Note: the PDK is modified. The flow below ran on IHP SG13G2 with a modified .lib file, in which the cells' delays, pin capacitances and power were randomly rescaled. The results are therefore not those of the original IHP SG13G2. The other PDK files (.lef, .gds, wire RC) are unchanged.

--- config.mk ---
export PLATFORM = ihp-sg13g2
export DESIGN_NAME = count_seq_monitor_flat
export DESIGN_NICKNAME = d
export VERILOG_FILES = /design/src/rtl/count_seq_if.sv /design/src/rtl/count_seq_monitor.sv /design/src/flat_wrapper.sv
export SDC_FILE = /design/constraint.sdc
export NUM_CORES = 1
export LEC_CHECK = 0
export ABC_AREA = 1
export BUFFER_PORTS_ARGS = -buffer_cell sg13g2_buf_4
export CAP_MARGIN = 0
export CORE_MARGIN = 24
export CORE_UTILIZATION = 55
export DETAILED_ROUTE_END_ITERATION = 10
export GPL_TIMING_DRIVEN = 0
export LIB_FILES = /design/modified/sg13g2_stdcell_typ_1p20V_25C.lib
export PLACE_DENSITY = 0.87
export SLEW_MARGIN = 5
export SYNTH_ARGS = -nofsm -noshare
export SYNTH_HDL_FRONTEND = slang
export SYNTH_SLANG_ARGS = --single-unit
--- constraint.sdc ---
create_clock -name clk -period 3.8 [get_ports clk]
set_clock_uncertainty 0.05 [all_clocks]
set_input_delay 0.57 -clock clk [delete_from_list [all_inputs] [get_ports clk]]
set_output_delay 0.57 -clock clk [all_outputs]
set_load 0.01 [all_outputs]
--- src/rtl/count_seq_if.sv ---
// count_seq_if: bundles the sample-side inputs and status outputs of count_seq_monitor.
//
//   master : drives sample_en, count_in and clear_fault; observes the status outputs
//   slave  : the monitor; consumes the sample inputs and drives the status outputs
//
//   sample_en    qualifies count_in for this cycle
//   count_in     3-bit counter q value being watched
//   clear_fault  one-cycle pulse that releases FAULT
//   locked       monitor is in LOCKED
//   fault        monitor is in FAULT
//   phase        index 0..3 of the last legal sample
//   last_bad     most recent offending sample
//   err_count    saturating count of offending samples
interface count_seq_if #(
    parameter int unsigned ERR_W = 8
);
    logic             sample_en;
    logic [2:0]       count_in;
    logic             clear_fault;
    logic             locked;
    logic             fault;
    logic [1:0]       phase;
    logic [2:0]       last_bad;
    logic [ERR_W-1:0] err_count;

    modport master (
        output sample_en,
        output count_in,
        output clear_fault,
        input  locked,
        input  fault,
        input  phase,
        input  last_bad,
        input  err_count
    );

    modport slave (
        input  sample_en,
        input  count_in,
        input  clear_fault,
        output locked,
        output fault,
        output phase,
        output last_bad,
        output err_count
    );
endinterface

--- src/rtl/count_seq_monitor.sv ---
// count_seq_monitor: watches a 3-bit custom-sequence counter and checks that it walks the
// programmed 4-value cycle SEQ0 -> SEQ1 -> SEQ2 -> SEQ3 -> SEQ0.
//
// Ports:
//   clk     rising-edge clock for all state
//   reset   synchronous, active-low reset
//   mon_io  count_seq_if.slave: sample_en/count_in/clear_fault in,
//           locked/fault/phase/last_bad/err_count out
//
// The monitor searches for any legal value, then needs LOCK_N consecutive legal samples
// (each a legal successor of the previous one) to lock. Once locked, any sample that is not
// the legal successor drops it into FAULT, where it stays until clear_fault, counting every
// further offending sample in a saturating error counter.
module count_seq_monitor #(
    parameter logic [2:0]  SEQ0   = 3'b000,
    parameter logic [2:0]  SEQ1   = 3'b101,
    parameter logic [2:0]  SEQ2   = 3'b100,
    parameter logic [2:0]  SEQ3   = 3'b110,
    parameter int unsigned LOCK_N = 4,
    parameter int unsigned ERR_W  = 8
) (
    input logic        clk,
    input logic        reset,
    count_seq_if.slave mon_io
);

    // Elaboration-time sanity checks on the parameter set.
    if (LOCK_N < 1 || LOCK_N > 15) begin : g_bad_lock_n
        $error("count_seq_monitor: LOCK_N must be in 1..15");
    end
    if (SEQ0 == SEQ1 || SEQ0 == SEQ2 || SEQ0 == SEQ3 ||
        SEQ1 == SEQ2 || SEQ1 == SEQ3 || SEQ2 == SEQ3) begin : g_bad_seq
        $error("count_seq_monitor: SEQ0..SEQ3 must be distinct");
    end

    localparam logic [3:0] LockN = 4'(LOCK_N);

    typedef enum logic [1:0] {
        StSearch,
        StAcquire,
        StLocked,
        StFault
    } state_e;

    state_e           state_q, state_d;
    logic [3:0]       match_cnt_q, match_cnt_d;
    logic [2:0]       prev_q, prev_d;
    logic             prev_valid_q, prev_valid_d;
    logic [1:0]       phase_q, phase_d;
    logic [2:0]       last_bad_q, last_bad_d;
    logic [ERR_W-1:0] err_count_q, err_count_d;

    logic             cur_legal;
    logic [1:0]       cur_idx;
    logic             prev_legal;
    logic [1:0]       prev_idx;
    logic             legal_trans;
    logic [ERR_W-1:0] err_count_inc;

    function automatic logic [2:0] seq_val(input logic [1:0] idx);
        logic [2:0] v;
        unique case (idx)
            2'd0:    v = SEQ0;
            2'd1:    v = SEQ1;
            2'd2:    v = SEQ2;
            default: v = SEQ3;
        endcase
        return v;
    endfunction

    // Map the current and previous samples onto their sequence indices.
    always_comb begin
        cur_legal  = 1'b0;
        cur_idx    = 2'd0;
        prev_legal = 1'b0;
        prev_idx   = 2'd0;
        for (int i = 0; i < 4; i++) begin
            if (mon_io.count_in == seq_val(2'(i))) begin
                cur_legal = 1'b1;
                cur_idx   = 2'(i);
            end
            if (prev_q == seq_val(2'(i))) begin
                prev_legal = 1'b1;
                prev_idx   = 2'(i);
            end
        end
    end

    // Index arithmetic wraps naturally, so SEQ3's successor is SEQ0. A repeated value can
    // never be a successor because the four values are distinct.
    assign legal_trans = prev_valid_q && prev_legal &&
                         (mon_io.count_in == seq_val(prev_idx + 2'd1));

    assign err_count_inc = (err_count_q == {ERR_W{1'b1}}) ? err_count_q
                                                           : err_count_q + ERR_W'(1);

    always_comb begin
        state_d      = state_q;
        match_cnt_d  = match_cnt_q;
        prev_d       = prev_q;
        prev_valid_d = prev_valid_q;
        phase_d      = phase_q;
        last_bad_d   = last_bad_q;
        err_count_d  = err_count_q;

        if (state_q == StFault && mon_io.clear_fault) begin
            // Release wins over any sample on the same edge; that sample is dropped entirely.
            state_d      = StSearch;
            match_cnt_d  = 4'd0;
            prev_valid_d = 1'b0;
        end else if (mon_io.sample_en) begin
            prev_d       = mon_io.count_in;
            prev_valid_d = 1'b1;
            if (cur_legal) begin
                phase_d = cur_idx;
            end

            unique case (state_q)
                StSearch: begin
                    if (cur_legal) begin
                        match_cnt_d = 4'd1;
                        state_d     = (LockN == 4'd1) ? StLocked : StAcquire;
                    end
                end
                StAcquire: begin
                    if (legal_trans) begin
                        match_cnt_d = match_cnt_q + 4'd1;
                        if (match_cnt_d >= LockN) begin
                            state_d = StLocked;
                        end
                    end else if (cur_legal) begin
                        // Legal value out of order: this sample starts a fresh run.
                        match_cnt_d = 4'd1;
                    end else begin
                        state_d     = StSearch;
                        match_cnt_d = 4'd0;
                    end
                end
                StLocked: begin
                    if (!legal_trans) begin
                        state_d     = StFault;
                        last_bad_d  = mon_io.count_in;
                        err_count_d = err_count_inc;
                    end
                end
                StFault: begin
                    if (!legal_trans) begin
                        last_bad_d  = mon_io.count_in;
                        err_count_d = err_count_inc;
                    end
                end
                default: begin
                    state_d = StSearch;
                end
            endcase
        end
    end

    always_ff @(posedge clk) begin
        if (!reset) begin
            state_q      <= StSearch;
            match_cnt_q  <= 4'd0;
            prev_q       <= 3'd0;
            prev_valid_q <= 1'b0;
            phase_q      <= 2'd0;
            last_bad_q   <= 3'd0;
            err_count_q  <= '0;
        end else begin
            state_q      <= state_d;
            match_cnt_q  <= match_cnt_d;
            prev_q       <= prev_d;
            prev_valid_q <= prev_valid_d;
            phase_q      <= phase_d;
            last_bad_q   <= last_bad_d;
            err_count_q  <= err_count_d;
        end
    end

    // Outputs decode straight from registers, so they move on the evaluating edge.
    assign mon_io.locked    = (state_q == StLocked);
    assign mon_io.fault     = (state_q == StFault);
    assign mon_io.phase     = phase_q;
    assign mon_io.last_bad  = last_bad_q;
    assign mon_io.err_count = err_count_q;

    // Once saturated the error count stays saturated until reset.
    a_err_sat_holds: assert property (@(posedge clk) disable iff (!reset)
        (err_count_q == {ERR_W{1'b1}}) |=> (err_count_q == {ERR_W{1'b1}}));

    // The acquisition counter never exceeds the lock threshold.
    a_match_bounded: assert property (@(posedge clk) disable iff (!reset)
        match_cnt_q <= LockN);

endmodule
--- src/flat_wrapper.sv ---
// flat-port wrapper written by rule: the top's interface ports become plain ports
module count_seq_monitor_flat 
#(
    parameter logic [2:0]  SEQ0   = 3'b000,
    parameter logic [2:0]  SEQ1   = 3'b101,
    parameter logic [2:0]  SEQ2   = 3'b100,
    parameter logic [2:0]  SEQ3   = 3'b110,
    parameter int unsigned LOCK_N = 4,
    parameter int unsigned ERR_W  = 8
)
  (clk, reset, mon_io_sample_en, mon_io_count_in, mon_io_clear_fault, mon_io_locked, mon_io_fault, mon_io_phase, mon_io_last_bad, mon_io_err_count);
  count_seq_if #(.ERR_W(ERR_W)) mon_io_i ();
  input logic clk;
  input logic reset;
  input wire logic [$bits(mon_io_i.sample_en)-1:0] mon_io_sample_en;
  input wire logic [$bits(mon_io_i.count_in)-1:0] mon_io_count_in;
  input wire logic [$bits(mon_io_i.clear_fault)-1:0] mon_io_clear_fault;
  output wire logic [$bits(mon_io_i.locked)-1:0] mon_io_locked;
  output wire logic [$bits(mon_io_i.fault)-1:0] mon_io_fault;
  output wire logic [$bits(mon_io_i.phase)-1:0] mon_io_phase;
  output wire logic [$bits(mon_io_i.last_bad)-1:0] mon_io_last_bad;
  output wire logic [$bits(mon_io_i.err_count)-1:0] mon_io_err_count;
  assign mon_io_i.sample_en = mon_io_sample_en;
  assign mon_io_i.count_in = mon_io_count_in;
  assign mon_io_i.clear_fault = mon_io_clear_fault;
  assign mon_io_locked = mon_io_i.locked;
  assign mon_io_fault = mon_io_i.fault;
  assign mon_io_phase = mon_io_i.phase;
  assign mon_io_last_bad = mon_io_i.last_bad;
  assign mon_io_err_count = mon_io_i.err_count;
  count_seq_monitor #(.SEQ0(SEQ0), .SEQ1(SEQ1), .SEQ2(SEQ2), .SEQ3(SEQ3), .LOCK_N(LOCK_N), .ERR_W(ERR_W)) u_core (.clk(clk), .reset(reset), .mon_io(mon_io_i));
endmodule
--- ihp-sg13g2_excerpts/config.mk ---
# From ihp-sg13g2/config.mk (excerpt)
# The design's config.mk overrides what is set with ?=.
export DONT_USE_CELLS += \
sg13g2_lgcp_1 \
sg13g2_sighold \
sg13g2_slgcp_1 \
sg13g2_dfrbp_2
export MIN_ROUTING_LAYER    ?= Metal2
export MAX_ROUTING_LAYER    ?= Metal5
--- ihp-sg13g2_excerpts/tech.lef ---
# From ihp-sg13g2/lef/sg13g2_tech.lef (excerpt)
LAYER Metal2
  TYPE ROUTING ;
  DIRECTION VERTICAL ;
  PITCH 0.48 ;
  WIDTH 0.20 ;
END Metal2
LAYER Metal3
  TYPE ROUTING ;
  DIRECTION HORIZONTAL ;
  PITCH 0.42 ;
  WIDTH 0.20 ;
END Metal3
LAYER Metal4
  TYPE ROUTING ;
  DIRECTION VERTICAL ;
  PITCH 0.48 ;
  WIDTH 0.20 ;
END Metal4
LAYER Metal5
  TYPE ROUTING ;
  DIRECTION HORIZONTAL ;
  PITCH 0.42 ;
  WIDTH 0.20 ;
END Metal5
# From ihp-sg13g2/lef/sg13g2_stdcell.lef (excerpt)
SITE CoreSite
  CLASS CORE ;
  SIZE 0.48 BY 3.78 ;
END CoreSite
--- ihp-sg13g2_excerpts/setRC.tcl ---
# From ihp-sg13g2/setRC.tcl (excerpt)
# Resistance in kohm and capacitance in pF, per um of wire. Final timing uses extracted values instead.
set_layer_rc -layer Metal2 -resistance 2.53519E-03 -capacitance 1.69121E-04
set_layer_rc -layer Metal3 -resistance 1.54329E-03 -capacitance 1.82832E-04
set_layer_rc -layer Metal4 -resistance 6.31424E-04 -capacitance 1.66454E-04
set_layer_rc -layer Metal5 -resistance 6.84051E-04 -capacitance 8.57431E-05
set_wire_rc -signal -resistance 2.07259E-03 -capacitance 1.73072E-04
set_wire_rc -clock -resistance 2.48603E-03 -capacitance 1.44812E-04
--- ihp-sg13g2_excerpts/modified/cells.lib ---
/* Modified .lib (not the original IHP SG13G2 values) */
/* Excerpt of the modified library that the flow read. It holds, for a selection of cell families,
   the type with the most instances after synthesis (run 1). It also covers part of the worst setup
   path after layout (run 1). Some of that path's arcs have their delay table, with only the index
   points near the path's slews and loads. The other tables are samples, cut to their first index
   points. Other cells, attributes and tables are omitted. */
/* /design/modified/sg13g2_stdcell_typ_1p20V_25C.lib (modified) */
library (sg13g2_stdcell_typ_1p20V_25C) {
  delay_model : table_lookup;
  capacitive_load_unit (1,pf);
  leakage_power_unit : "1pW";
  time_unit : "1ns";
  voltage_unit : "1V";
  input_threshold_pct_fall : 50;
  input_threshold_pct_rise : 50;
  nom_voltage : 1.2;
  output_threshold_pct_fall : 50;
  output_threshold_pct_rise : 50;
  slew_lower_threshold_pct_fall : 20;
  slew_lower_threshold_pct_rise : 20;
  slew_upper_threshold_pct_fall : 80;
  slew_upper_threshold_pct_rise : 80;
  power_lut_template (POWER_7x7ds1) {
    variable_1 : input_transition_time;
    variable_2 : total_output_net_capacitance;
  }
  lu_table_template (TIMING_DELAY_7x7ds1) {
    variable_1 : input_net_transition;
    variable_2 : total_output_net_capacitance;
  }
  power_lut_template (passive_POWER_7x1ds1) {
    variable_1 : input_transition_time;
  }
  cell (sg13g2_a21oi_1) {
    area : 9.072;
    cell_leakage_power : 109.898;
    pin (Y) {
      direction : "output";
      function : "!((A1*A2)+B1)";
      timing () {
        related_pin : "A2";
        timing_sense : negative_unate;
        timing_type : combinational;
        cell_rise (TIMING_DELAY_7x7ds1) {
          index_1 ("0.0966, 0.174");
          index_2 ("0.001, 0.0234");
          values ( \
            "0.0640059, 0.16912", \
            "0.0771047, 0.190557" \
          );
        }
      }
      internal_power () {
        related_pin : "B1";
        rise_power (POWER_7x7ds1) {
          index_1 ("0.0186, 0.0966, 0.174");
          index_2 ("0.001, 0.0234, 0.039");
          values ( \
            "0.00194021, 0.00232732, 0.00229161", \
            "0.00188878, 0.00211201, 0.00215356", \
            "0.00202201, 0.00204578, 0.00209726" \
          );
        }
      }
    }
    pin (A1) {
      direction : "input";
      capacitance : 0.00304406;
    }
    pin (A2) {
      direction : "input";
      capacitance : 0.00307998;
    }
    pin (B1) {
      direction : "input";
      capacitance : 0.00290707;
    }
  }
  cell (sg13g2_and2_1) {
    area : 9.072;
    cell_leakage_power : 138.986;
    pin (X) {
      direction : "output";
      function : "(A*B)";
      timing () {
        related_pin : "A";
        timing_sense : positive_unate;
        timing_type : combinational;
        cell_rise (TIMING_DELAY_7x7ds1) {
          index_1 ("0.0186, 0.0966");
          index_2 ("0.001, 0.0234");
          values ( \
            "0.0656345, 0.133731", \
            "0.0975023, 0.166563" \
          );
        }
      }
    }
    pin (A) {
      direction : "input";
      capacitance : 0.00376299;
    }
    pin (B) {
      direction : "input";
      capacitance : 0.00375346;
    }
  }
  cell (sg13g2_buf_1) {
    area : 7.2576;
    pin (X) {
      direction : "output";
      function : "A";
      timing () {
        related_pin : "A";
        timing_sense : positive_unate;
        timing_type : combinational;
        cell_fall (TIMING_DELAY_7x7ds1) {
          index_1 ("0.0186, 0.0966");
          index_2 ("0.039, 0.0648");
          values ( \
            "0.13278, 0.186156", \
            "0.164689, 0.218108" \
          );
        }
      }
    }
    pin (A) {
      direction : "input";
      capacitance : 0.00278397;
    }
  }
  cell (sg13g2_buf_2) {
    area : 9.072;
    cell_leakage_power : 145.236;
    pin (X) {
      direction : "output";
      function : "A";
    }
    pin (A) {
      direction : "input";
      capacitance : 0.00322169;
    }
  }
  cell (sg13g2_dfrbpq_1) {
    area : 48.9888;
    cell_leakage_power : 367.572;
    pin (Q) {
      direction : "output";
      function : "IQ";
      timing () {
        related_pin : "CLK";
        timing_sense : non_unate;
        timing_type : rising_edge;
        cell_rise (TIMING_DELAY_7x7ds1) {
          index_1 ("0.0186, 0.0966");
          index_2 ("0.001, 0.0234, 0.039");
          values ( \
            "0.157875, 0.223772, 0.267521", \
            "0.195822, 0.262299, 0.306165" \
          );
        }
      }
    }
    pin (CLK) {
      direction : "input";
      capacitance : 0.00304665;
      internal_power () {
        rise_power (passive_POWER_7x1ds1) {
          index_1 ("0.0186, 0.0966, 0.174");
          values ( \
            "0.0146922, 0.0141785, 0.0142136" \
          );
        }
      }
    }
    pin (D) {
      direction : "input";
      capacitance : 0.00156158;
    }
    pin (RESET_B) {
      direction : "input";
      capacitance : 0.00559533;
    }
    ff (IQ,IQN) {
      clear : "RESET_B'";
      clocked_on : "CLK";
      next_state : "D";
    }
  }
  cell (sg13g2_inv_1) {
    area : 5.4432;
    cell_leakage_power : 47.2524;
    pin (Y) {
      direction : "output";
      function : "!(A)";
      timing () {
        related_pin : "A";
        timing_sense : negative_unate;
        timing_type : combinational;
        cell_fall (TIMING_DELAY_7x7ds1) {
          index_1 ("0.0186, 0.0966");
          index_2 ("0.001, 0.0234, 0.039");
          values ( \
            "0.0149129, 0.0541111, 0.079956", \
            "0.0297632, 0.0883875, 0.116612" \
          );
        }
      }
      internal_power () {
        related_pin : "A";
        rise_power (POWER_7x7ds1) {
          index_1 ("0.0186, 0.0966, 0.174");
          index_2 ("0.001, 0.0234");
          values ( \
            "0.0012147, 0.00156202", \
            "0.00121434, 0.00136868", \
            "0.00136112, 0.00132412" \
          );
        }
      }
    }
    pin (A) {
      direction : "input";
      capacitance : 0.00312552;
    }
  }
  cell (sg13g2_nand2_1) {
    area : 7.2576;
    cell_leakage_power : 103.182;
    pin (Y) {
      direction : "output";
      function : "!(A*B)";
    }
    pin (A) {
      direction : "input";
      capacitance : 0.00349198;
    }
    pin (B) {
      direction : "input";
      capacitance : 0.00360353;
    }
  }
  cell (sg13g2_nand3_1) {
    area : 9.072;
    pin (Y) {
      direction : "output";
      function : "!(A*B*C)";
      timing () {
        related_pin : "A";
        timing_sense : negative_unate;
        timing_type : combinational;
        cell_fall (TIMING_DELAY_7x7ds1) {
          index_1 ("0.0186, 0.0966, 0.174, 0.3294");
          index_2 ("0.001, 0.0234");
          values ( \
            "0.0597443, 0.24513", \
            "0.094412, 0.29523", \
            "0.116461, 0.343167", \
            "0.147079, 0.423242" \
          );
        }
      }
    }
    pin (A) {
      direction : "input";
      capacitance : 0.00348452;
    }
    pin (B) {
      direction : "input";
      capacitance : 0.00364148;
    }
    pin (C) {
      direction : "input";
      capacitance : 0.0036048;
    }
  }
  cell (sg13g2_nor2_1) {
    area : 7.2576;
    cell_leakage_power : 98.679;
    pin (Y) {
      direction : "output";
      function : "!(A+B)";
    }
    pin (A) {
      direction : "input";
      capacitance : 0.00437858;
    }
    pin (B) {
      direction : "input";
      capacitance : 0.00420345;
    }
  }
  cell (sg13g2_nor2_2) {
    area : 10.8864;
    pin (Y) {
      direction : "output";
      function : "!(A+B)";
      timing () {
        related_pin : "B";
        timing_sense : negative_unate;
        timing_type : combinational;
        cell_fall (TIMING_DELAY_7x7ds1) {
          index_1 ("0.0186, 0.0966, 0.174, 0.3294");
          index_2 ("0.001, 0.0234, 0.039, 0.0648");
          values ( \
            "0.0246964, 0.059513, 0.0813186, 0.117197", \
            "0.0482916, 0.108812, 0.1368, 0.17743", \
            "0.0607273, 0.14108, 0.17688, 0.225453", \
            "0.0757225, 0.187942, 0.235681, 0.299752" \
          );
        }
      }
    }
    pin (A) {
      direction : "input";
      capacitance : 0.00835678;
    }
    pin (B) {
      direction : "input";
      capacitance : 0.00807022;
    }
  }
  cell (sg13g2_o21ai_1) {
    area : 9.072;
    cell_leakage_power : 100.046;
    pin (Y) {
      direction : "output";
      function : "!((A1+A2)*B1)";
      timing () {
        related_pin : "A1";
        timing_sense : negative_unate;
        timing_type : combinational;
        cell_rise (TIMING_DELAY_7x7ds1) {
          index_1 ("0.0186, 0.0966");
          index_2 ("0.001, 0.0234, 0.039");
          values ( \
            "0.0634994, 0.212446, 0.314435", \
            "0.0905809, 0.24323, 0.345488" \
          );
        }
      }
    }
    pin (A1) {
      direction : "input";
      capacitance : 0.00401214;
    }
    pin (A2) {
      direction : "input";
      capacitance : 0.00397531;
    }
    pin (B1) {
      direction : "input";
      capacitance : 0.00381946;
    }
  }
  cell (sg13g2_tiehi) {
    area : 7.2576;
    cell_leakage_power : 60.9694;
    pin (L_HI) {
      direction : "output";
      function : "1";
    }
  }
  cell (sg13g2_xnor2_1) {
    area : 14.5152;
    cell_leakage_power : 136.337;
    pin (Y) {
      direction : "output";
      function : "!(A^B)";
      timing () {
        related_pin : "A";
        timing_sense : non_unate;
        timing_type : combinational;
        cell_rise (TIMING_DELAY_7x7ds1) {
          index_1 ("0.0186, 0.0966");
          index_2 ("0.001, 0.0234");
          values ( \
            "0.0402531, 0.137947", \
            "0.060634, 0.161751" \
          );
        }
      }
    }
    pin (A) {
      direction : "input";
      capacitance : 0.00635262;
    }
    pin (B) {
      direction : "input";
      capacitance : 0.00574979;
    }
  }
}
Results with the modified .lib:
---- Word level (Yosys, flattened, before mapping) ----
Index checks and enable logic that the tools add are counted.
storage, ports and cells
  flip-flop bits (word level) ............. 23
  logic and storage cells ................. 74
  output and inout bits ................... 15
operators by class
  equal/unequal tests ..................... 17
  add/subtract/negate cells ............... 3
  mux-type cells .......................... 25
  reductions and logical operators ........ 17
  $lt $le $gt $ge ......................... 1
  bitwise gates (word level) .............. 4
operators with widths
  kind                                                               number
  == test 3 bit, second input constant                               6
  2-to-1 mux 2 bit                                                   9
  2-to-1 mux 1 bit                                                   11
  case mux 3 bit (3 select lines)                                    1
  adder 8 x 1 -> 8 bit, second input constant                        1
  == test 8 bit, second input constant                               1
  2-to-1 mux 4 bit                                                   2
  case mux 4 bit (2 select lines)                                    1
  == test 2 bit, second input constant                               3
  zero test 3 bit                                                    2
  inequality test 3 bit, second input constant                       2
  case mux 2 bit (3 select lines)                                    1
  AND reduction 3 bit                                                2
  AND reduction 6 bit                                                1
  AND reduction 5 bit                                                1
  adder 4 x 1 -> 4 bit, second input constant                        1
  == test 2 x 1 -> 1 bit, second input constant                      2
  greater-or-equal comparator 4 x 3 -> 1 bit, second input constant  1
  zero test 2 bit                                                    2
  inverter 1 bit                                                     4
  AND reduction 4 bit                                                1
  OR reduction 2 bit                                                 2
  == test 3 bit                                                      1
  logical AND 1 bit                                                  3
  6 further kinds                                                    6

---- Logic depth before layout (Yosys ltp) ----
Gate-level depths: netlist (run 1).
  depth after elaboration ................. 11
  mapped depth ............................ 12
  mapped depth without buffers ............ 12

---- Worst setup path after synthesis (run 1) ----
OpenSTA, ideal clock, no wires.
  path kind ............................... input to register
  start ................................... input mon_io_count_in[1]
  end ..................................... register u_core.err_count_q[7] (netlist: u_core.mon_io.err_count[7])
  data arrival time ....................... 1326 ps
  setup slack ............................. 2301 ps
  library setup time ...................... 123 ps
  cell stages on the path ................. 8
  path through ............................ nor2_1 -> o21ai_1 -> nand3_1 -> a21oi_2 -> nor2_2 -> buf_2 -> nand3_1 -> a21oi_1
on the way
  word-level cells in the longest chain between the ends .. 4
ends and longest elaborated chain
  item                           line                      text
  from (decl)                    flat_wrapper.sv:16        input wire logic [$bits(mon_io_i.count_in)-1:0] mon_io_count_in;
  == test 3 bit                  count_seq_monitor.sv:92   (mon_io.count_in == seq_val(prev_idx + 2'd1));
  logical AND 1 bit              count_seq_monitor.sv:91   assign legal_trans = prev_valid_q && prev_legal &&
  inverter 1 bit (no line)       n/a
  AND reduction 5 bit (no line)  n/a
  to (signal assigned)           count_seq_monitor.sv:175  err_count_q <= err_count_d;
  to (decl)                      count_seq_monitor.sv:51   logic [ERR_W-1:0] err_count_q, err_count_d;
No other way between the ends.
A chain may end at the register's enable or synchronous reset.

---- Worst setup path after layout (run 1) ----
  start ................................... input mon_io_count_in[0]
  end ..................................... register u_core.last_bad_q[1] (netlist: u_core.mon_io.last_bad[1])
on the way
  word-level cells in the longest chain between the ends .. 4
ends and longest elaborated chain
  item                           line                      text
  == test 3 bit                  count_seq_monitor.sv:92
  logical AND 1 bit              count_seq_monitor.sv:91
  inverter 1 bit (no line)       n/a
  AND reduction 4 bit (no line)  n/a
  to (signal assigned)           count_seq_monitor.sv:174  last_bad_q <= last_bad_d;
  to (decl)                      count_seq_monitor.sv:50   logic [2:0] last_bad_q, last_bad_d;
No other way between the ends.

---- Cells and area after synthesis (run 1), for the excerpt's cell types ----
instances and area
  cell                           number  total area (um^2)
  a21oi_1                        43      390.1
  inv_1                          40      217.7
  dfrbpq_1                       23      1126.7
  nand2_1                        19      137.9
  nor2_1                         19      137.9
  nand3_1                        9       81.6
  xnor2_1                        7       101.6
  nor2_2                         4       43.5
  and2_1                         4       36.3
  o21ai_1                        4       36.3
  buf_2                          1       9.1
  buf_1                          1       7.3
  tiehi                          1       7.3
  types not in the excerpt (10)  17      195.9
  total                          192     2529.2

---- Cell delays on the worst setup path of the routed design (run 1) ----
Loads are pin plus wire capacitance. Wire resistance can move a delay away from a plain table lookup.
launch
  path kind ............................... input to register
  input arrival ........................... 0.5700 ns
arc by arc
  cell     pins   edges       input wire delay (ns)  input slew (ns)  fanout  output load (pF)  arc delay (ns)
  buf_4    A->X   rise->rise  0.0001                 0.0001           5       0.0254            0.0750
  inv_1    A->Y   rise->fall  0.0003                 0.0373           5       0.0246            0.0644
  o21ai_1  A1->Y  fall->rise  0.0001                 0.0610           2       0.0087            0.1300
  nand3_1  A->Y   rise->fall  0.0001                 0.1134           1       0.0064            0.1492
  a21oi_2  A1->Y  fall->rise  0.0000                 0.1240           5       0.0284            0.1237
  nor2_2   B->Y   rise->fall  0.0002                 0.1131           6       0.0371            0.1412
  buf_2    A->X   fall->fall  0.0007                 0.1013           3       0.0165            0.1116
  buf_1    A->X   fall->fall  0.0000                 0.0365           8       0.0412            0.1444
  a21oi_1  A2->Y  fall->rise  0.0002                 0.1230           1       0.0063            0.0939
  and2_1   A->X   rise->rise  0.0001                 0.0649           1       0.0020            0.0877
at the end point
  data arrival time ....................... 1.6929 ns
  data required time ...................... 3.8260 ns
  setup slack ............................. 2.1332 ns

Results with the modified .lib:
==> impl_metrics.py, run 1 <==
metrics = {
    "worst_setup_path": {
        "path_depth": 10,
        "reg2reg_slack_ns": 2.20,
        "end_kind": "flip-flop",
        "crit_slowest_cell": "nand3_1",
        "reg2reg_to": "u_core.mon_io.last_bad[0]",
        "cpPeakStageDelay_ns": 0.15,
        "path_class": "input port to flip-flop",
        "cp.required_ns": 3.83,
        "worstSetupEndpoint": "u_core.mon_io.last_bad[1]",
        "arrival_ns": 1.69,
        "start_kind": "input port",
        "timing.rr.start": "u_core.state_q[1]",
        "reg2reg_depth": 10,
        "cpLargestDelayFamily": "buffers and inverters",
        "worstPathMaxFanout": 8,
        "path_buf_inv": 4,
        "path_cells": "buf_4 -> inv_1 -> o21ai_1 -> nand3_1 -> a21oi_2 -> nor2_2 -> buf_2 -> buf_1 -> a21oi_1 -> and2_1",
        "crit_start": "mon_io_count_in[0]",
    },
    "synthesis": {
        "syn_area_sq_mm": 0.00253,
        "ys_ff_latch": 23,
        "synth_compound_area_frac": 0.196,
        "synth-xor-area-share": 0.0517,
        "synth_comb_area_leader": "simple AND/OR/NAND/NOR gates",
        "synth_top_area_cell": "dfrbpq_1",
        "ys_seq_area_frac": 0.445,
        "syn_area_per_cell_sq_um": 13.2,
        "ys_warn_count": 1,
        "synth.area.top_cells": "dfrbpq_1 45%, a21oi_1 15%, inv_1 8.6%",
        "yosysUniqueCellTypes": 23,
        "synth-main-ff-cell": "dfrbpq_1",
        "yosys.area.top_type_share": 0.445,
        "yosys.area_share.simple": 0.206,
        "synthMuxAreaShare": 0,
        "syn_inst": 192,
    },
    "timing": {
        "drv_fanout": 0,
        "whs_ns": 0.271,
        "timing.slew.headroom": 0.910,
        "final-max-slew-violation-count": 0,
        "finalHoldViolations": 0,
        "setup_viol": 0,
        "fin_crit_sh": 0.439,
        "rsz0062_at_grt": "no",
        "fmax_ghz": 0.600,
        "worstMarginPinSlew_ns": 0.227,
        "fin_crit_ns": 1.67,
        "finalSetupTns_ns": 0,
    },
    "clock_tree": {
        "cts_inserted_buffers": 5,
        "clock_latency_ns": 0.19,
        "cts_root_buf": "buf_2",
        "cts_max_level": 2,
        "clock_path_buffers": 2,
        "clkTransAtPathRegs_ns": 0.06,
        "cts_tree": "done",
        "cts_sinks": 23,
        "ctsResizeCount": 0,
        "cts_setup_buffers": 0,
        "ctsHoldBuffers": 0,
    },
    "global_routing": {
        "grt_first_pass_wirelength_um": 7010,
        "grt_max_degree": 9,
        "overflow": 0,
        "track_usage": 0.0448,
        "antenna_found_initial": 0,
        "grt_pass1_vias": 1282,
    },
    "flow_run": {
        "max-cap-violations": 0,
    },
    "finish": {
        "utilization": 0.706,
        "diodes": 0,
        "nets": 252,
        "drive_gt1_frac": 0.164,
        "final_common_cell": "a21oi_1",
        "area_growth_pct": 21.4,
        "mostFrequentLayoutCells": "43 x a21oi_1, 40 x inv_1, 23 x dfrbpq_1, 23 x tiehi, 21 x buf_4",
        "fin_cells": 244,
        "fillers": 223,
    },
    "placement": {
        "hpwl_um": 3360,
        "dp.cells": 238,
        "place_congestion": 0.476,
        "portBuffers": 21,
    },
    "die": {
        "taps": 0,
        "initial_utilization": 0.582,
        "chipWidth_um": 116,
        "coreArea_sq_mm": 0.00435,
        "rows": 17,
        "die_h_um": 116,
        "ioPinCount": 22,
        "die_area_sq_mm": 0.0134,
    },
    "pwr": {
        "peakVddDrop_mv": 2.09,
        "power_mw": 0.614,
        "p_per_area_mw_per_mm2": 200,
        "leakage_nw": 90.5,
    },
    "route": {
        "drt-total-wl_um": 4160,
        "viasPerCell": 5.13,
        "dr.pass1.iters": 4,
        "drtIter0Drc": 52,
        "ant_nets": 0,
        "drc": 0,
        "vias": 1251,
        "wl_per_cell_um": 17.1,
    },
    "run_status": {
        "status": "complete, no violations",
    },
    "min_path": {
        "hold_path_class": "flip-flop to flip-flop",
    },
}
-- cell type report --
class / instances / area, sq um / area share
buffer: 2 / 16.3 / 0.00532
tie: 23 / 167 / 0.0544
sequential: 23 / 1130 / 0.367
inverter: 42 / 232 / 0.0757
clock buffer: 6 / 54.4 / 0.0177
multi-input combinational: 124 / 1150 / 0.374
timing repair buffer: 24 / 327 / 0.106
-- routing by layer --
layer	GRT usage	vias up	wire length [um]
Metal1	-	706	-
Metal2	0.110	518	2190
Metal3	0.0731	27	1850
Metal4	0	0	118
Metal5	0	-	0
-- synthesized netlist by cell type, types with 2 or more instances --
master	number
a21oi_1	43
inv_1	40
dfrbpq_1	23
nand2_1	19
nor2_1	19
nand3_1	9
xnor2_1	7
and2_1	4
nor2_2	4
o21ai_1	4
a21oi_2	3
nor2b_1	3
inv_2	2
nand2_2	2
xor2_1	2
-- power by group --
part	switching [mW]	internal (mW)	total (mW)
clock network	0.0552	0.0290	0.0843
registers	0.00863	0.455	0.464
logic	0.0420	0.0238	0.0658
-- per-stage QoR --
| step | worst slack, ns | area, sq um |
|---|---|---|
| after floorplan | 2.30 | 2690 |
| after CTS | 2.14 | 3070 |
| after global routing | 2.06 | 3070 |
| final | 2.13 | 3070 |
| after detailed placement | 1.94 | 3020 |
| after global placement | 2.06 | 2990 |
-- logic make-up (layout without fill, tap and decap cells) --
| family | count (synthesis) | count (layout) |
|---|---|---|
| simple gates | 63 | 63 |
| compound gates | 52 | 52 |
| buf+inv | 44 | 74 |
| flops | 23 | 23 |
| xor+xnor | 9 | 9 |
| other cells | 1 | 23 |
-- registers in the layout, summed over array words and instances (netlist names) --
name	flops
u_core.match_cnt_q	4
u_core.mon_io.phase	2
u_core.state_q	2
u_core.prev_q	3
u_core.prev_valid_q	1
u_core.mon_io.last_bad	3
u_core.mon_io.err_count	8
-- how the worst min path moves through the flow --
stage / slack (ns) / to / cells after the start / from
floorplan: 0.25 / u_core.prev_valid_q / 2 / u_core.prev_valid_q
global placement: 0.26 / u_core.mon_io.err_count[7] / 2 / u_core.mon_io.err_count[7]
detailed placement: 0.26 / u_core.mon_io.err_count[7] / 2 / u_core.mon_io.err_count[7]
CTS: 0.28 / u_core.mon_io.err_count[7] / 2 / u_core.mon_io.err_count[7]
global route: 0.29 / u_core.mon_io.err_count[7] / 2 / u_core.mon_io.err_count[7]
finish: 0.27 / u_core.mon_io.err_count[7] / 2 / u_core.mon_io.err_count[7]
-- worst min-delay path, stage by stage (launching register included) --
cell and delay, ns:
dfrbpq_1 0.20, inv_1 0.05, a21oi_1 0.05
Note: power is estimated with default switching activity, not from simulation.
==> inputs of run 2 (changes only) <==
Clock period 3.8 ns to 1.6 ns, I/O delays scaled along.
Results with the modified .lib:
==> run 2 against run 1 <==
Register-to-register slack worse by 2.1 ns. Combinational power is 140% higher. Sequential power increased by 140%. Core utilization up 0.71 points. Critical endpoint is now u_core.mon_io.err_count[2]. Final area rose by 1.0%.
==> impl_metrics.py, run 2 (synthesized netlist as in run 1, its figures left out) <==
metrics = {
    "worst_setup_path": {
        "path_class": "flip-flop to flip-flop",
        "reg2reg_to": "u_core.mon_io.err_count[2]",
        "cpPeakStageDelay_ns": 0.26,
        "start_kind": "flip-flop",
        "cp.required_ns": 1.62,
        "timing.rr.start": "u_core.mon_io.err_count[1]",
        "arrival_ns": 1.50,
        "crit_slowest_cell": "dfrbpq_1",
        "reg2reg_depth": 9,
        "path_depth": 9,
        "path_buf_inv": 3,
        "worstPathMaxFanout": 7,
        "crit_start": "u_core.mon_io.err_count[1]",
        "path_cells": "nand3_1 -> nor2_2 -> nand3_1 -> buf_1 -> inv_2 -> nand2_2 -> a21oi_1 -> inv_1 -> a21oi_1",
        "end_kind": "flip-flop",
        "worstSetupEndpoint": "u_core.mon_io.err_count[2]",
        "reg2reg_slack_ns": 0.12,
        "cpLargestDelayFamily": "simple AND/OR/NAND/NOR gates",
    },
    "timing": {
        "timing.slew.headroom": 0.910,
        "fin_crit_ns": 1.48,
        "finalSetupTns_ns": 0,
        "whs_ns": 0.157,
        "drv_fanout": 0,
        "worstMarginPinSlew_ns": 0.226,
        "finalHoldViolations": 0,
        "fin_ws_ns": 0.117,
        "fmax_ghz": 0.674,
        "setup_viol": 0,
        "fin_crit_sh": 0.927,
        "final-max-slew-violation-count": 0,
    },
    "placement": {
        "hpwl_um": 3360,
        "place_congestion": 0.476,
        "dp.cells": 238,
        "portBuffers": 21,
        "preCtsSetupSlack_ns": 0.0329,
    },
    "clock_tree": {
        "clkTransAtPathRegs_ns": 0.07,
        "clock_latency_ns": 0.19,
        "cts_root_buf": "buf_2",
        "cts_tree": "done",
        "cts_inserted_buffers": 5,
        "cts_sinks": 23,
        "clock_path_buffers": 2,
        "ctsHoldBuffers": 0,
        "cts_max_level": 2,
    },
    "die": {
        "initial_utilization": 0.582,
        "rows": 17,
        "chipWidth_um": 116,
        "coreArea_sq_mm": 0.00435,
        "taps": 0,
        "die_h_um": 116,
        "ioPinCount": 22,
        "die_area_sq_mm": 0.0134,
    },
    "route": {
        "vias": 1265,
        "viasPerCell": 5.10,
        "drtIter0Drc": 48,
        "drt-total-wl_um": 4200,
        "wl_per_cell_um": 17.0,
        "drc": 0,
        "dr.pass1.iters": 4,
        "ant_nets": 0,
    },
    "finish": {
        "largest_reg_flops": 8,
        "nets": 256,
        "multiInputGateArea_sq_mm": 0.00115,
        "diodes": 0,
        "fillers": 218,
        "final_common_cell": "a21oi_1",
        "area_growth_pct": 22.6,
        "drive_gt1_frac": 0.165,
        "utilization": 0.713,
        "mostFrequentLayoutCells": "43 x a21oi_1, 40 x inv_1, 23 x dfrbpq_1, 23 x tiehi, 21 x buf_4",
        "register_area_sq_mm": 0.00113,
        "fin_cells": 248,
    },
    "min_path": {
        "hold_path_class": "input port to flip-flop",
    },
    "global_routing": {
        "grt_max_degree": 9,
        "antenna_found_initial": 0,
        "track_usage": 0.0448,
        "overflow": 0,
        "grt_pass1_vias": 1282,
        "grt_first_pass_wirelength_um": 7010,
    },
    "run_status": {
        "status": "complete, no violations",
    },
    "flow_run": {
        "max-cap-violations": 0,
    },
    "pwr": {
        "p_per_area_mw_per_mm2": 471,
        "leakage_nw": 89.3,
        "peakVddDrop_mv": 5.01,
    },
}
## run 2: worst min-delay path by stage
stage	depth (start not counted)	end	start	slack, ns
floorplan	2	u_core.prev_valid_q	u_core.prev_valid_q	0.25
global placement	2	u_core.mon_io.err_count[7]	u_core.mon_io.err_count[7]	0.26
detailed placement	2	u_core.mon_io.err_count[7]	u_core.mon_io.err_count[7]	0.26
CTS	2	u_core.mon_io.last_bad[1]	reset	0.15
global route	2	u_core.mon_io.last_bad[1]	reset	0.13
finish	2	u_core.mon_io.last_bad[1]	reset	0.16
## run 2: area by class of cell
cell class / count / share of cell area
inverter: 42 / 0.0749
buffer: 2 / 0.00527
clock buffer: 6 / 0.0176
sequential: 23 / 0.363
multi-input combinational: 124 / 0.370
tie: 23 / 0.0538
timing repair buffer: 28 / 0.115
## run 2: layer usage
layer / track usage / vias up / part of all wire / routed length [um]
Metal1: - / 713 / - / -
Metal2: 0.110 / 515 / 0.52 / 2210
Metal3: 0.0731 / 37 / 0.44 / 1860
Metal4: 0 / 0 / 0.033 / 139
Metal5: 0 / - / 0 / 0
## run 2: worst reg2reg max path: cells and delay by family (launching register included)
family	cells	stage delay [ns]
simple gates	4	0.73
flops	1	0.26
buf+inv	3	0.18
compound gates	2	0.14
## run 2: what timing repair did
| item | 4_1_cts | 5_1_grt |
|---|---|---|
| setup buffers | 0 | 4 |
| setup endpoints to repair | 0 | 10 |
| gates resized for setup | 0 | 1 |
## run 2: per-stage QoR
| stage | cell area (sq um) | power [mW] |
|---|---|---|
| final | 3100 | 1.46 |
| after global routing | 3100 | 1.51 |
| after CTS | 3070 | 1.46 |
| after detailed placement | 3020 | 1.28 |
| after global placement | 2990 | 1.27 |
| after floorplan | 2690 | 1.22 |
## run 2: power by group
group / switching [mW] / internal [mW]
Clock: 0.131 / 0.0689
Combinational: 0.100 / 0.0579
Sequential: 0.0205 / 1.08
==> inputs of run 3 (changes only) <==
Settings changed: CTS_BUF_LIST set to sg13g2_buf_8.
Results with the modified .lib:
==> run 3 against run 2 <==
Critical path depth did not move. Sequential share of layout area down 0.79 points. Hold slack better by 0.058 ns. Global-route usage hardly changed. Die area did not move. Total power increased by 13%. Largest cell class unchanged. Combinational power barely moved. First-iteration DRC count is 15% higher.
==> impl_metrics.py, run 3 (synthesized netlist as in run 1, its figures left out) <==
metrics = {
    "run_status": {
        "status": "complete, no violations",
    },
    "worst_setup_path": {
        "start_kind": "flip-flop",
        "arrival_ns": 1.44,
        "cp.required_ns": 1.56,
        "worstPathMaxFanout": 7,
        "end_kind": "flip-flop",
        "path_class": "flip-flop to flip-flop",
    },
    "finish": {
        "register_area_sq_mm": 0.00113,
        "drive_gt1_frac": 0.161,
        "area_growth_pct": 25.3,
        "fin_cells": 248,
        "mostFrequentLayoutCells": "43 x a21oi_1, 41 x inv_1, 23 x dfrbpq_1, 23 x tiehi, 21 x buf_4",
        "diodes": 0,
        "fillers": 213,
        "final_common_cell": "a21oi_1",
        "nets": 256,
        "fin_area_sq_mm": 0.00317,
        "multiInputGateArea_sq_mm": 0.00115,
        "largest_reg_flops": 8,
    },
    "global_routing": {
        "grt_pass1_vias": 1279,
        "antenna_found_initial": 0,
        "grt_first_pass_wirelength_um": 7020,
        "overflow": 0,
        "track_usage": 0.0450,
        "grt_max_degree": 9,
    },
    "placement": {
        "hpwl_um": 3360,
        "placed_area_sq_mm": 0.00302,
        "dp.cells": 238,
        "portBuffers": 21,
        "place_congestion": 0.476,
    },
    "die": {
        "die_h_um": 116,
        "rows": 17,
        "coreArea_sq_mm": 0.00435,
        "die_area_sq_mm": 0.0134,
        "ioPinCount": 22,
        "chipWidth_um": 116,
        "taps": 0,
        "initial_utilization": 0.582,
    },
    "route": {
        "wl_per_cell_um": 17.0,
        "viasPerCell": 5.15,
        "drt-total-wl_um": 4220,
        "drtIter0Drc": 55,
        "drc": 0,
        "ant_nets": 0,
        "vias": 1278,
        "dr.pass1.iters": 4,
    },
    "clock_tree": {
        "cts_max_level": 2,
        "clkTransAtPathRegs_ns": 0.03,
        "clock_latency_ns": 0.14,
        "cts_sinks": 23,
        "ctsHoldBuffers": 0,
        "cts_root_buf": "buf_8",
        "cts_inserted_buffers": 5,
        "cts_tree": "done",
        "clock_path_buffers": 2,
    },
    "timing": {
        "fin_crit_sh": 0.921,
        "fin_crit_ns": 1.47,
        "worstMarginPinSlew_ns": 0.227,
        "finalHoldViolations": 0,
        "finalSetupTns_ns": 0,
        "whs_ns": 0.215,
        "final-max-slew-violation-count": 0,
        "setup_viol": 0,
        "timing.slew.headroom": 0.910,
        "drv_fanout": 0,
        "fmax_ghz": 0.678,
    },
    "flow_run": {
        "max-cap-violations": 0,
    },
    "pwr": {
        "p_per_area_mw_per_mm2": 518,
        "power_mw": 1.64,
        "peakVddDrop_mv": 5.76,
        "leakage_nw": 86.7,
    },
    "min_path": {
        "hold_path_class": "input port to flip-flop",
    },
}
==> run 3: worst max-delay path, cell delays in order (launching register included) <==
cell and delay, ns:
dfrbpq_1 0.24, nand3_1 0.24, nor2_2 0.18, nand3_1 0.16
buf_1 0.11, inv_2 0.04, nand2_2 0.15, a21oi_1 0.09
inv_1 0.03, a21oi_1 0.06
==> run 3: path summary, 6_finish.rpt <==
| check | start | end | slack [ns] | depth (start not counted) |
|---|---|---|---|---|
| worst max-delay path | u_core.mon_io.err_count[0] | u_core.mon_io.err_count[1] | 0.13 | 9 |
| worst min-delay path | reset | u_core.mon_io.last_bad[1] | 0.21 | 2 |
| worst max register to register | u_core.mon_io.err_count[0] | u_core.mon_io.err_count[1] | 0.13 | 9 |
| worst min register to register | u_core.mon_io.err_count[7] | u_core.mon_io.err_count[7] | 0.26 | 2 |
==> run 3: power breakdown <==
part,internal [mW],switching (mW),total (mW)
clock,0.214,0.157,0.371
sequential,1.09,0.0206,1.11
combinational,0.0579,0.101,0.159
total,1.36,0.278,1.64
==> run 3: per-stage QoR <==
stage	util	worst slack, ns
after floorplan	-	0.300
after global placement	0.688	0.176
after detailed placement	0.693	0.0329
after CTS	0.722	0.0251
after global routing	0.729	-0.00906
final	0.729	0.126
==> run 3: final cells by class <==
| class | instances | share of cell area |
|---|---|---|
| Inverter | 42 | 0.0733 |
| Timing Repair Buffer | 28 | 0.113 |
| Clock buffer | 5 | 0.0372 |
| Clock inverter | 1 | 0.00172 |
| Buffer | 2 | 0.00515 |
| Sequential cell | 23 | 0.355 |
| Tie cell | 23 | 0.0527 |
| Multi-Input combinational cell | 124 | 0.362 |
==> run 3: per-layer routing <==
metal | routed length, um | vias to the layer above | GRT usage
Metal1 | - | 717 | -
Metal2 | 2240 | 533 | 0.112
Metal3 | 1870 | 28 | 0.0726
Metal4 | 112 | 0 | 0
Metal5 | 0 | - | 0
==> run 3: repair_timing <==
action,CTS,global route
endpoints found under the setup margin,0,9
gates resized for setup,0,1
setup buffers,0,4
